File: config.mk
export PLATFORM = ihp-sg13g2
export DESIGN_NAME = vagas_debounce_scan_flat
export DESIGN_NICKNAME = d
export VERILOG_FILES = /design/src/rtl/vagas_pkg.sv /design/src/rtl/vagas_debounce_scan_if.sv /design/src/rtl/debounce_bit.sv /design/src/rtl/vagas_debounce_scan.sv /design/src/flat_wrapper.sv
export SDC_FILE = /design/constraint.sdc
export NUM_CORES = 1
export LEC_CHECK = 0
export BUFFER_PORTS_ARGS = -buffer_cell sg13g2_buf_1
export CORE_MARGIN = 25
export CORE_UTILIZATION = 56
export CTS_CLUSTER_DIAMETER = 200
export DETAILED_ROUTE_END_ITERATION = 6
export PLACE_DENSITY = 0.79
export SYNTH_ARGS = -nofsm -noshare
export SYNTH_HDL_FRONTEND = slang
export SYNTH_HIERARCHICAL = 1
export SYNTH_SLANG_ARGS = --single-unit
File: constraint.sdc
create_clock -name clk -period 1.3 [get_ports clk]
set_input_delay 0.26 -clock clk [delete_from_list [all_inputs] [get_ports clk]]
set_output_delay 0.26 -clock clk [all_outputs]
set_load 0.05 [all_outputs]
File: src/rtl/vagas_pkg.sv
// Shared constants, types and helpers for the parking-spot debounce/scan front end.
package vagas_pkg;

    localparam int unsigned N_VAGAS        = 8;
    localparam int unsigned CNT_W          = 4;
    localparam int unsigned DEB_CYCLES_DEF = 500000;
    localparam int unsigned SCAN_DIV_DEF   = 25000;

    typedef logic [N_VAGAS-1:0] vagas_t;

    function automatic logic [CNT_W-1:0] popcount8(input vagas_t v);
        logic [CNT_W-1:0] c;
        c = '0;
        for (int i = 0; i < N_VAGAS; i++) begin
            c = c + CNT_W'(v[i]);
        end
        return c;
    endfunction

endpackage

File: src/rtl/vagas_debounce_scan_if.sv
// Switch inputs and occupancy/scan outputs between the debounce stage and the matrix.
interface vagas_debounce_scan_if;
    import vagas_pkg::*;

    vagas_t           ch_raw;
    vagas_t           vaga_q;
    logic             scan_sel;
    logic [CNT_W-1:0] n_ocup;
    logic             lotado;
    logic             vazio;
    logic             entrada;
    logic             saida;

    modport master (
        output ch_raw,
        input  vaga_q, scan_sel, n_ocup, lotado, vazio, entrada, saida
    );

    modport slave (
        input  ch_raw,
        output vaga_q, scan_sel, n_ocup, lotado, vazio, entrada, saida
    );

endinterface

File: src/rtl/debounce_bit.sv
// Two-flop synchroniser plus mismatch counter for a single switch.
module debounce_bit #(
    parameter int unsigned DEB_CYCLES = 500000
) (
    input  logic clk,
    input  logic rst_n,
    input  logic i_raw,
    output logic o_q
);

    localparam int unsigned     DebW   = (DEB_CYCLES > 1) ? $clog2(DEB_CYCLES) : 1;
    localparam logic [DebW-1:0] DebMax = DebW'(DEB_CYCLES - 1);

    logic            r_meta;
    logic            r_sync;
    logic            r_q;
    logic [DebW-1:0] r_cnt;

    always_ff @(posedge clk) begin
        if (!rst_n) begin
            r_meta <= 1'b0;
            r_sync <= 1'b0;
            r_q    <= 1'b0;
            r_cnt  <= '0;
        end else begin
            r_meta <= i_raw;
            r_sync <= r_meta;
            // Any return to the accepted level restarts the count.
            if (r_sync == r_q) begin
                r_cnt <= '0;
            end else if (r_cnt == DebMax) begin
                r_q   <= r_sync;
                r_cnt <= '0;
            end else begin
                r_cnt <= r_cnt + DebW'(1);
            end
        end
    end

    assign o_q = r_q;

endmodule

File: src/rtl/vagas_debounce_scan.sv
// Debounces 8 spot switches, derives occupancy statistics and generates the matrix scan select.
module vagas_debounce_scan
    import vagas_pkg::*;
#(
    parameter int unsigned DEB_CYCLES = DEB_CYCLES_DEF,
    parameter int unsigned SCAN_DIV   = SCAN_DIV_DEF
) (
    input logic                  clk,
    input logic                  rst_n,
    vagas_debounce_scan_if.slave bus
);

    localparam int unsigned    ScW   = (SCAN_DIV > 1) ? $clog2(SCAN_DIV) : 1;
    localparam logic [ScW-1:0] ScMax = ScW'(SCAN_DIV - 1);

    vagas_t           w_vaga;
    logic [CNT_W-1:0] w_pop;

    for (genvar gi = 0; gi < N_VAGAS; gi++) begin : g_deb
        debounce_bit #(
            .DEB_CYCLES (DEB_CYCLES)
        ) u_deb (
            .clk   (clk),
            .rst_n (rst_n),
            .i_raw (bus.ch_raw[gi]),
            .o_q   (w_vaga[gi])
        );
    end

    assign w_pop = popcount8(w_vaga);

    vagas_t           r_prev;
    logic [CNT_W-1:0] r_n_ocup;
    logic             r_lotado;
    logic             r_vazio;
    logic             r_entrada;
    logic             r_saida;

    always_ff @(posedge clk) begin
        if (!rst_n) begin
            r_prev    <= '0;
            r_n_ocup  <= '0;
            r_lotado  <= 1'b0;
            r_vazio   <= 1'b1;
            r_entrada <= 1'b0;
            r_saida   <= 1'b0;
        end else begin
            r_prev    <= w_vaga;
            r_n_ocup  <= w_pop;
            r_lotado  <= (w_pop == CNT_W'(N_VAGAS));
            r_vazio   <= (w_pop == '0);
            r_entrada <= |(w_vaga & ~r_prev);
            r_saida   <= |(~w_vaga & r_prev);
        end
    end

    logic [ScW-1:0] r_sc;
    logic           r_scan;

    always_ff @(posedge clk) begin
        if (!rst_n) begin
            r_sc   <= '0;
            r_scan <= 1'b0;
        end else if (r_sc == ScMax) begin
            r_sc   <= '0;
            r_scan <= ~r_scan;
        end else begin
            r_sc <= r_sc + ScW'(1);
        end
    end

    assign bus.vaga_q   = w_vaga;
    assign bus.scan_sel = r_scan;
    assign bus.n_ocup   = r_n_ocup;
    assign bus.lotado   = r_lotado;
    assign bus.vazio    = r_vazio;
    assign bus.entrada  = r_entrada;
    assign bus.saida    = r_saida;

endmodule

File: src/flat_wrapper.sv
// flat-port wrapper written by rule: the top's interface ports become plain ports
module vagas_debounce_scan_flat import vagas_pkg::*;
#(
    parameter int unsigned DEB_CYCLES = DEB_CYCLES_DEF,
    parameter int unsigned SCAN_DIV   = SCAN_DIV_DEF
)
  (clk, rst_n, bus_ch_raw, bus_vaga_q, bus_scan_sel, bus_n_ocup, bus_lotado, bus_vazio, bus_entrada, bus_saida);
  vagas_debounce_scan_if bus_i ();
  input logic clk;
  input logic rst_n;
  input wire logic [$bits(bus_i.ch_raw)-1:0] bus_ch_raw;
  output wire logic [$bits(bus_i.vaga_q)-1:0] bus_vaga_q;
  output wire logic [$bits(bus_i.scan_sel)-1:0] bus_scan_sel;
  output wire logic [$bits(bus_i.n_ocup)-1:0] bus_n_ocup;
  output wire logic [$bits(bus_i.lotado)-1:0] bus_lotado;
  output wire logic [$bits(bus_i.vazio)-1:0] bus_vazio;
  output wire logic [$bits(bus_i.entrada)-1:0] bus_entrada;
  output wire logic [$bits(bus_i.saida)-1:0] bus_saida;
  assign bus_i.ch_raw = bus_ch_raw;
  assign bus_vaga_q = bus_i.vaga_q;
  assign bus_scan_sel = bus_i.scan_sel;
  assign bus_n_ocup = bus_i.n_ocup;
  assign bus_lotado = bus_i.lotado;
  assign bus_vazio = bus_i.vazio;
  assign bus_entrada = bus_i.entrada;
  assign bus_saida = bus_i.saida;
  vagas_debounce_scan #(.DEB_CYCLES(DEB_CYCLES), .SCAN_DIV(SCAN_DIV)) u_core (.clk(clk), .rst_n(rst_n), .bus(bus_i));
endmodule
# [Word-level counts from Yosys, hierarchy flattened]
# Index checks and enable logic that the tools add are counted.
[totals] reg_bits=208 out_inout_bits=17
[classes] addsub=16 n_eq_ne=18 bitwise=14 n_reduce_logical=20
[op_table] cell="$add 19x1->19 const B" count=8
[op_table] cell="$eq 19x19->1 const B" count=8
[op_table] cell="$add 4x1->4" count=6
[op_table] cell="$reduce_or 3->1" count=8
[op_table] cell="$and 8x8->8" count=2
[op_table] cell="$not 8->8" count=2
[op_table] cell="$reduce_and 2->1" count=8
[op_table] cell="$reduce_or 8->1" count=2
[op_table] cell="$add 15x1->15 const B" count=1
[op_table] cell="$eq 15x15->1 const B" count=1
[op_table] cell="$not 1->1" count=10
[op_table] cell="$eq 1x1->1" count=8
[op_table] cell="$eq 4x4->1 const B" count=1
[op_table] cell="$logic_not 4->1" count=1
[op_table] cell="$add 1x1->2" count=1
[op_table] cell="$reduce_or 2->1" count=1

# [Longest topological paths before layout]
# Gate-level depths: netlist of the first run.
[logic_depth] depth_word=8 mapped_depth=6

# [Cells and area by module]
# The synthesis of the first run kept the hierarchy.
[by_module_without_submodules] module="debounce_bit" n_inst=8 cells_per_inst=113 area_each_um2=1999.5
[by_module_without_submodules] module="vagas_debounce_scan" n_inst=1 cells_per_inst=176 area_each_um2=2946.4

# [Worst setup path after synthesis of the first run]
# OpenSTA, ideal clock, no wires.
[synth_timing] path_kind="flip-flop to flip-flop" from="register u_core.g_deb[6].u_deb.r_q" to="register u_core.r_n_ocup[1] (netlist: u_core/bus.n_ocup[1])" setup_ns=0.122 arrival_ns=1.394 slack_ns=-0.216 stages_incl_launch_ff=7 synth_period_minus_slack_ns=1.516 cell_sequence="dfrbpq_1 > xnor2_1 > xnor2_1 > xnor2_1 > mux2_1 > a221oi_1 > mux2_1"
[synth_between] elab_chain_len=2
[synth_rtl] element="from (decl)" line_no="debounce_bit.sv:16" rtl="logic r_q;"
[synth_rtl] element="from (signal assigned)" line_no="debounce_bit.sv:32" rtl="r_q <= r_sync;"
[synth_rtl] element="$add 4x1->4 (2 in a row)" line_no="vagas_pkg.sv:15" rtl="c = c + CNT_W'(v[i]);"
[synth_rtl] element="to (signal assigned)" line_no="vagas_debounce_scan.sv:49" rtl="r_n_ocup <= w_pop;"
[synth_rtl] element="to (decl)" line_no="vagas_debounce_scan.sv:33" rtl="logic [CNT_W-1:0] r_n_ocup;"
# Every way passes these cells.
# A chain may end at the register's enable or synchronous reset.

# [Worst setup path after layout of the first run]
[layout_timing] from="register u_core.g_deb[3].u_deb.r_q" to="register u_core.r_n_ocup[2] (netlist: u_core/bus.n_ocup[2])"
[layout_between] elab_chain_len=5
[layout_rtl] element="from (decl)" line_no="debounce_bit.sv:16"
[layout_rtl] element="from (signal assigned)" line_no="debounce_bit.sv:32"
[layout_rtl] element="$add 4x1->4 (5 in a row)" line_no="vagas_pkg.sv:15"
# Every way passes these cells.

==> flow_summary.yaml, run 1 <==
run_status:
  status: "finished clean"
synth:
  ys_ff_latch: 207
  ys_seq_area_share_pct: 53.5
  yosysUniqueCellTypes: 35
  synth_area_per_cell_um2: 17.5
  yosys-top-cells-count: "207 x dfrbpq_1, 185 x nor2_1, 137 x xnor2_1"
  synth_most_common_cell: "dfrbpq_1"
  synth_flop_cell: "dfrbpq_1"
  ys.warnings.count: 12
  syn_inst: 1080
  synth_top_cell_by_area: "dfrbpq_1"
  synth.area.top_cells: "dfrbpq_1 54%, xnor2_1 10%, nor2_1 7.1%"
  netlist_area_mm2: 0.0189
  yosysTopAreaCellShare_pct: 53.5
clock_network:
  clk-insertion-delay-late_ns: 0.30
  clk_pin_slew_worst_paths_ns: 0.03
  clk_path_buf_depth: 3
  cts_made_buffers: 31
  clock_sinks: 207
  cts_tree: "built"
  h-tree-depth: 2
  cts_hold_buf: 0
  cts-root-buf: "buf_8"
die:
  taps: 0
  dieArea_mm2: 0.0547
  coreArea_mm2: 0.0333
  row_count: 48
  start_util_pct: 56.9
  die_x_um: 234
  die_y_um: 234
  ios: 27
sta:
  finalMaxSlewViolations: 0
  hold_slack_ns: 0.109
  layout_min_cycle_time_ns: 1.23
  hold_viol_final: 0
  tightestPinTransition_ns: 0.285
  drv_fanout: 0
  slew_headroom_pct: 88.6
  setup_violations: 0
  fmax_mhz: 810
  worst_slack_ns: 0.0658
  fin_crit_sh_pct: 94.9
  rsz0062_at_grt: "true"
  fin_skew_ns: 0.00502
min_path:
  hp-class: "input port to flop"
critical_path:
  worst-path-max-fanout: 5
  cp-start-kind: "flop"
  cp_slowest_cell: "dfrbpq_2"
  path_common_cell: "xnor2_1"
  crit_chain: "xnor2_1 -> xnor2_1 -> xnor2_1 -> buf_2 -> nand4_1 -> nand4_1 -> mux2_1"
  cp-end-kind: "flop"
  cp_data_arrival_time_ns: 1.41
  worstSetupPathType: "flop to flop"
  rrSetupSlack_ns: 0.07
  worst_path_largest_cell_delay_ns: 0.21
  critPathRequiredTime_ns: 1.48
power_and_ir_drop:
  power.density_mw_per_mm2: 625
  peakVddDrop_uv: 9930
  p_leak_nw: 788
global_route:
  antenna_found_initial: 0
  track_usage_pct: 6.38
  grt_pass1_wl_um: 43600
  grt_pass1_vias: 7567
  grt_overflow_total: 0
  grt_max_degree: 9
detailed_routing:
  dr_wl_metal3_um: 10400
  ant_nets: 0
  drt_iter0_markers: 445
  dr_wl_metal4_um: 794
  drc: 0
  vias: 7743
  dr.pass1.iters: 4
  wl_um: 26400
  routedWlPerCell_um: 18.7
  metal2Wirelength_um: 15300
  via_per_inst: 5.47
finish:
  num_antenna_cells: 0
  area_growth_pct: 18.2
  nNetsFinal: 1425
  fin_util_pct: 67.3
  n_fill_cell: 1563
  seqCellArea_mm2: 0.0102
  drive_gt1_share_pct: 5.93
  multi_input_area_mm2: 0.00793
flow_run:
  max-cap-violations: 0
placement:
  gp_congestion: 0.467
  io_buffer_count: 26
  pre_cts_slack_ns: 0.0388
  hpwl_um: 19700
[power by group]
group	total [mW]	switching (mW)	internal, mW
Sequential	8.68	0.0151	8.66
Clock	5.15	1.76	3.39
Combinational	0.171	0.131	0.0397
Total	14.0	1.90	12.1
[per-stage QoR]
step | TNS, ns | cells | power (mW) | instance area (um^2)
final | 0 | 1416 | 14.0 | 22400
after floorplan | -0.0847 | 1278 | 8.88 | 20400
after CTS | 0 | 1391 | 14.1 | 22200
after detailed placement | 0 | 1357 | 8.91 | 20800
after global placement | 0 | 1357 | 8.91 | 20800
after global routing | -0.0467 | 1416 | 14.4 | 22400
[flip-flops by register name (all words and copies together) (netlist names)]
| signal | count |
|---|---|
| u_core/bus.entrada | 1 |
| u_core/bus.n_ocup | 4 |
| u_core/bus.saida | 1 |
| u_core/bus.scan_sel | 1 |
| u_core/bus.vazio | 1 |
| u_core/g_deb.u_deb/o_q | 8 |
| u_core/g_deb.u_deb/r_cnt | 152 |
| u_core/g_deb.u_deb/r_meta | 8 |
| u_core/g_deb.u_deb/r_sync | 8 |
| u_core/r_prev | 8 |
| u_core/r_sc | 15 |
[layout make-up]
cell class / instances / share of cell area (%)
timing repair buffer: 139 / 4.73
clock buffer: 33 / 6.20
tie: 207 / 6.71
inverter: 63 / 1.55
sequential: 207 / 45.3
multi-input combinational: 766 / 35.4
clock inverter: 1 / 0.0243
[timing repair]
action	CTS	global route
setup buffers	0	25
resized for setup	0	11
setup endpoints to repair	0	86
endpoints found under the hold margin	0	0
[layout by cell type, fill, tap and decap left out, types with 4 or more instances in the layout]
master    netlist  layout
tiehi           9     207
dfrbpq_1      207     201
nor2_1        185     185
xnor2_1       137     137
buf_1          11     120
inv_1          61      62
nor4_1         62      62
nand3_1        55      55
nand4_1        53      53
nand2_1        39      39
o21ai_1        35      35
and2_1         34      34
nor3_1         30      30
buf_16          0      28
a21oi_1        28      28
xor2_1         22      22
or3_1          17      17
buf_2           8      16
nor2b_1        16      16
and3_1         10      10
and4_2          9       9
or4_1           8       8
nor2_2          8       8
dfrbpq_2        0       6
buf_8           8       5
a22oi_1         4       4
[kinds of logic after synthesis]
kind of cell	share of synthesized area, %
AOI/OAI and AO/OA	3.54
xor gates and xnor gates	12.2
buffers and inverters	4.24
DFF	53.5
muxes	0.287
other	0.345
and+or+nand+nor	25.9
[per-layer routing]
| metal | global-route usage, % | part of all wire (%) | vias up |
|---|---|---|---|
| Metal1 | - | - | 4304 |
| Metal2 | 16.8 | 58 | 3295 |
| Metal3 | 9.34 | 39 | 144 |
| Metal4 | 0.143 | 3.0 | 0 |
| Metal5 | 0 | 0 | - |
[path summary, 6_finish.rpt]
path / from / endpoint / cells past startpoint
min reg2reg: u_core/g_deb[1].u_deb/r_meta / u_core/g_deb[1].u_deb/r_sync / 1
max: u_core/g_deb[3].u_deb/o_q / u_core/bus.n_ocup[2] / 7
max reg2reg: u_core/g_deb[3].u_deb/o_q / u_core/bus.n_ocup[2] / 7
min: bus_ch_raw[0] / u_core/g_deb[0].u_deb/r_meta / 2
[worst max-delay path, delay by kind of cell, from the launching register on]
family / cells / cell delay (ns)
xor gates and xnor gates: 3 / 0.40
buffers and inverters: 1 / 0.12
DFF: 1 / 0.21
muxes: 1 / 0.16
and+or+nand+nor: 2 / 0.21
Note: power is estimated with default switching activity, not from simulation.
==> run 2, diff against run 1 <==
- CELL_PAD_IN_SITES_DETAIL_PLACEMENT: unset -> 1
- CELL_PAD_IN_SITES_GLOBAL_PLACEMENT: unset -> 2
- CORE_UTILIZATION: 56 -> 39
- GPL_TIMING_DRIVEN: unset -> 0
- PLACE_DENSITY: 0.79 -> unset
- PLACE_DENSITY_LB_ADDON: unset -> 0.1
==> run 2 against run 1 <==
Effect of this change:
- the run now ends with setup timing unresolved
- power up 1.2%
- cell count up 9.7%
- global-route usage down 0.60 points
- clock-buffer cell count unchanged
- first-iteration DRC count down 38%
- critical path depth up 1
- worst setup slack worse by 0.089 ns
- via count up 5.3%
- critical endpoint is now u_core/bus.n_ocup[1]
- largest cell class unchanged
- largest power group unchanged
==> flow_summary.yaml, run 2 (same netlist as run 1, synthesis figures left out) <==
sta:
  rsz0062_at_grt: "true"
  fmax_mhz: 756
  layout_min_cycle_time_ns: 1.32
  slew_headroom_pct: 82.5
  hold_slack_ns: 0.111
  worst_slack_ns: -0.0227
  setup_violations: 2
  tightestPinTransition_ns: 0.439
  fin_crit_sh_pct: 102
  finalMaxSlewViolations: 0
  fin_skew_ns: 0.00855
  hold_viol_final: 0
  drv_fanout: 0
critical_path:
  reg2reg_from: "u_core/g_deb[5].u_deb/o_q"
  worst-r2r-cell-count: 8
  worstSetupStartpoint: "u_core/g_deb[5].u_deb/o_q"
  cp-end-kind: "flop"
  rrSetupSlack_ns: -0.02
  worst-path-max-fanout: 6
  worstSetupPathType: "flop to flop"
  cp-start-kind: "flop"
  r2r-end: "u_core/bus.n_ocup[1]"
  critPathRequiredTime_ns: 1.47
  worstSetupEndpoint: "u_core/bus.n_ocup[1]"
  cp_data_arrival_time_ns: 1.50
detailed_routing:
  wl_um: 33000
  dr_wl_metal3_um: 13100
  vias: 8152
  top_layer: "Metal5"
  drt_iter0_markers: 276
  metal2Wirelength_um: 19600
  routedWlPerCell_um: 21.2
  ant_nets: 0
  drc: 0
  dr.pass1.iters: 4
  via_per_inst: 5.25
  dr_wl_metal4_um: 221
clock_network:
  cts_tree: "built"
  clk_pin_slew_worst_paths_ns: 0.03
  cts_made_buffers: 31
  clk-insertion-delay-late_ns: 0.30
  h-tree-depth: 2
  clock_sinks: 207
  clk_path_buf_depth: 3
  cts_hold_buf: 0
  cts-root-buf: "buf_8"
placement:
  gp_congestion: 0.475
  io_buffer_count: 26
  hpwl_um: 22400
global_route:
  grt_overflow_total: 0
  antenna_found_initial: 0
  grt_pass1_wl_um: 52500
  grt_max_degree: 9
  grt_pass1_vias: 8445
  track_usage_pct: 5.78
die:
  die_x_um: 270
  taps: 0
  dieArea_mm2: 0.0731
  start_util_pct: 40.0
  coreArea_mm2: 0.0474
  ios: 27
  die_y_um: 270
  row_count: 57
power_and_ir_drop:
  p_leak_nw: 1420
  power_mw: 14.2
  peakVddDrop_uv: 13400
  power.density_mw_per_mm2: 582
min_path:
  min-delay-start: "bus_ch_raw[3]"
  hp-class: "input port to flop"
finish:
  final_cell_mix: "207 x tiehi, 197 x buf_1, 184 x nor2_1"
  num_antenna_cells: 0
  reg.largest.list: "u_core/g_deb.u_deb/r_cnt: 152 flops, u_core/r_sc: 15 flops"
  nNetsFinal: 1563
  drive_gt1_share_pct: 16.0
  area_growth_pct: 28.5
  largest_reg_flops: 152
  largest_register: "u_core/g_deb.u_deb/r_cnt"
  n_fill_cell: 3169
  layout_commonest_cell: "tiehi"
run_status:
  status: "finished, violations left"
  violations: "setup timing"
flow_run:
  max-cap-violations: 0
==> run 2: how the worst min path moves through the flow <==
| stage | to | cells after the start |
|---|---|---|
| finish | u_core/g_deb[3].u_deb/r_meta | 2 |
| detailed placement | u_core/g_deb[7].u_deb/r_sync | 1 |
| global route | u_core/g_deb[3].u_deb/r_meta | 2 |
| global placement | u_core/g_deb[7].u_deb/r_sync | 1 |
| floorplan | u_core/g_deb[0].u_deb/r_sync | 1 |
| CTS | u_core/g_deb[3].u_deb/r_meta | 2 |
==> run 2: what timing repair did <==
| item | 4_1_cts | 5_1_grt |
|---|---|---|
| endpoints found under the setup margin | 144 | 110 |
| pin swaps | 33 | 61 |
| hold endpoints to repair | 0 | 0 |
| resized for setup | 76 | 107 |
| cloned | 0 | 0 |
| setup buffers | 83 | 106 |
==> run 2: worst max-delay path, cell delays in order, from the launching register on <==
cell and delay [ns]:
dfrbpq_2 0.19, buf_8 0.08, xnor2_1 0.10, xnor2_1 0.14, xnor2_1 0.16, buf_2 0.12
buf_1 0.07, a221oi_1 0.15, mux2_1 0.20
==> run 2: cell type report <==
cell class / count / area, um^2 / area share, %
Multi-Input combinational cell: 766 / 8210 / 33.7
Timing Repair Buffer: 242 / 2150 / 8.82
Tie cell: 207 / 1500 / 6.17
Sequential cell: 207 / 10300 / 42.2
Clock buffer: 33 / 1390 / 5.70
Inverter: 63 / 348 / 1.43
Buffer: 35 / 457 / 1.88
Clock inverter: 1 / 5.44 / 0.0224
==> run 2: stage by stage <==
| stage | instances | worst slack [ns] | TNS (ns) | cell area [um^2] | utilization [%] |
|---|---|---|---|---|---|
| after floorplan | 1278 | -0.0847 | -0.0847 | 20400 | - |
| after global placement | 1304 | -0.549 | -53.92 | 20600 | 43.4 |
| after detailed placement | 1348 | -0.593 | -52.77 | 20900 | 44.1 |
| after CTS | 1465 | -0.0795 | -0.583 | 23200 | 49.0 |
| after global routing | 1554 | -0.123 | -1.16 | 24300 | 51.4 |
| final | 1554 | -0.0227 | -0.0330 | 24300 | 51.4 |
==> run 2: metal layers <==
layer / vias up / GRT usage, %
Metal2: 3516 / 15.1
Metal4: 2 / 0
Metal3: 45 / 8.68
Metal5: - / 0
Metal1: 4589 / -
==> run 2: where the power goes <==
part           switching [mW]  total, mW  internal, mW
Sequential             0.0156       8.69          8.67
Clock                    1.86       5.25          3.39
Combinational           0.145      0.220        0.0755
==> run 3, diff against run 2 <==
- CORE_UTILIZATION: 39 -> 40
- CTS_BUF_LIST: unset -> sg13g2_buf_8
==> run 3 against run 2 <==
Effect of this change:
- the flow still finishes with violations (setup timing)
- flip-flop and latch count stayed put
- global-route usage grew 0.12 points
- first-iteration DRC count rose by 6.2%
- via count down 0.29%
- die area decreased by 2.0%
- register-to-register slack got worse by 0.06 ns
- critical path type unchanged
- largest cell class unchanged
==> flow_summary.yaml, run 3 (same netlist as run 1, synthesis figures left out) <==
finish:
  drive_gt1_share_pct: 15.9
  nNetsFinal: 1539
  num_antenna_cells: 0
  n_fill_cell: 3140
  largest_reg_flops: 152
  multi_input_area_mm2: 0.00818
  area_growth_pct: 24.3
  final_cell_mix: "207 x tiehi, 185 x nor2_1, 171 x buf_1"
  layout_commonest_cell: "tiehi"
  seqCellArea_mm2: 0.0103
  reg.largest.list: "u_core/g_deb.u_deb/r_cnt: 152 flops, u_core/r_sc: 15 flops"
  largest_register: "u_core/g_deb.u_deb/r_cnt"
detailed_routing:
  drt_iter0_markers: 293
  drc: 0
  routedWlPerCell_um: 21.6
  ant_nets: 0
  dr.pass1.iters: 4
  vias: 8128
  wl_um: 33100
  via_per_inst: 5.31
  dr_wl_metal4_um: 250
  dr_wl_metal3_um: 12900
  metal2Wirelength_um: 20000
clock_network:
  clk_path_buf_depth: 3
  clock_sinks: 207
  clk_pin_slew_worst_paths_ns: 0.03
  h-tree-depth: 2
  cts-root-buf: "buf_8"
  cts_tree: "built"
  clk-insertion-delay-late_ns: 0.28
  cts_made_buffers: 31
run_status:
  violations: "setup timing"
  status: "finished, violations left"
critical_path:
  cp-end-kind: "flop"
  worst-path-max-fanout: 5
  critPathRequiredTime_ns: 1.44
  reg2reg_from: "u_core/g_deb[6].u_deb/o_q"
  crit_chain: "buf_8 -> xnor2_1 -> xnor2_1 -> buf_1 -> xnor2_1 -> buf_2 -> nand3b_1 -> nand4_1 -> mux2_1"
  path_buf_inv: 3
  worstSetupStartpoint: "u_core/g_deb[6].u_deb/o_q"
  worstSetupPathType: "flop to flop"
  path_delay_family: "XOR/XNOR gates"
  worst_path_largest_cell_delay_ns: 0.20
  cp_data_arrival_time_ns: 1.52
  cp_slowest_cell: "nand4_1"
  path_common_cell: "xnor2_1"
  cp-start-kind: "flop"
die:
  dieArea_mm2: 0.0716
  taps: 0
  row_count: 57
  die_y_um: 268
  ios: 27
  die_x_um: 268
  coreArea_mm2: 0.0467
  start_util_pct: 40.5
global_route:
  grt_pass1_vias: 8478
  grt_pass1_wl_um: 52600
  grt_max_degree: 9
  antenna_found_initial: 0
  grt_overflow_total: 0
  track_usage_pct: 5.89
power_and_ir_drop:
  p_sw_share_pct: 14.2
  comb_power_share_pct: 1.8
  power.internal_mw: 10.6
  p_leak_nw: 1410
  peakVddDrop_uv: 27300
  power.density_mw_per_mm2: 525
  seqPwrFrac_pct: 70.2
  clock_power_share_pct: 28.0
  p_sw_mw: 1.76
sta:
  tightestPinTransition_ns: 0.355
  fin_skew_ns: 0.0103
  rsz0062_at_grt: "true"
  hold_slack_ns: 0.130
  fin_crit_sh_pct: 106
  worst_slack_ns: -0.0828
  finalMaxSlewViolations: 0
  layout_min_cycle_time_ns: 1.38
  drv_fanout: 0
  slew_headroom_pct: 85.9
  setup_violations: 5
  fmax_mhz: 723
  setup_tns_ns: -0.282
  hold_viol_final: 0
flow_run:
  max-cap-violations: 0
placement:
  io_buffer_count: 26
  gp_congestion: 0.450
  hpwl_um: 22800
min_path:
  hp-class: "input port to flop"
  min-delay-start: "bus_ch_raw[6]"
[run 3: cell types whose count changed in the layout (fill, tap and decap cells not counted), sizes merged]
cell	change
buf	-24
[run 3: worst register-to-register path: stages (launching register included)]
cell      delay [ns]
dfrbpq_2        0.19
buf_8           0.08
xnor2_1         0.10
xnor2_1         0.13
buf_1           0.09
xnor2_1         0.11
buf_2           0.10
nand3b_1        0.05
nand4_1         0.20
mux2_1          0.20
[run 3: metal layers]
layer	GRT usage, %	vias up	part of all wire, %
Metal4	0	0	0.76
Metal1	-	4533	-
Metal2	15.8	3531	60
Metal3	8.55	64	39
Metal5	0	-	0
[run 3: final timing paths]
| kind | end | slack [ns] | cells past startpoint |
|---|---|---|---|
| hold reg to reg | u_core/g_deb[7].u_deb/r_sync | 0.26 | 1 |
| hold / removal | u_core/g_deb[6].u_deb/r_meta | 0.13 | 2 |
| setup / recovery | u_core/bus.n_ocup[2] | -0.08 | 9 |
| setup reg to reg | u_core/bus.n_ocup[2] | -0.08 | 9 |
[run 3: layout make-up]
| cell class | count | area share, % |
|---|---|---|
| tie | 207 | 6.38 |
| clock buffer | 33 | 3.31 |
| buffer | 34 | 1.88 |
| clock inverter | 1 | 0.0231 |
| sequential | 207 | 43.6 |
| timing repair buffer | 219 | 8.55 |
| inverter | 63 | 1.48 |
| multi-input combinational | 766 | 34.7 |
[run 3: power by group through the flow]
stage | Sequential (mW) | Clock (mW) | Combinational [mW]
2_1_floorplan | 8.75 | 0 | 0.129
3_3_place_gp | 8.75 | 0 | 0.168
3_5_place_dp | 8.75 | 0 | 0.182
4_1_cts | 8.66 | 3.59 | 0.200
5_1_grt | 8.66 | 3.81 | 0.259
6_report | 8.67 | 3.47 | 0.224
[run 3: what timing repair did]
item                                    CTS  global route
endpoints found under the setup margin  159           101
gates cloned                              0             0
setup buffers                            89            67
hold buffers                              0             0
pin swaps                                31            49
resized for setup                       102            75
[run 3: stage by stage]
step	total power, mW	instances	setup slack, ns	area, um^2	util (%)
global route	12.7	1530	-0.145	23500	50.4
finish	12.4	1530	-0.0828	23500	50.4
floorplan	8.88	1278	-0.0847	20400	-
global placement	8.92	1304	-0.488	20600	44.0
CTS	12.5	1469	-0.0687	22700	48.6
detailed placement	8.93	1348	-0.774	20900	44.7
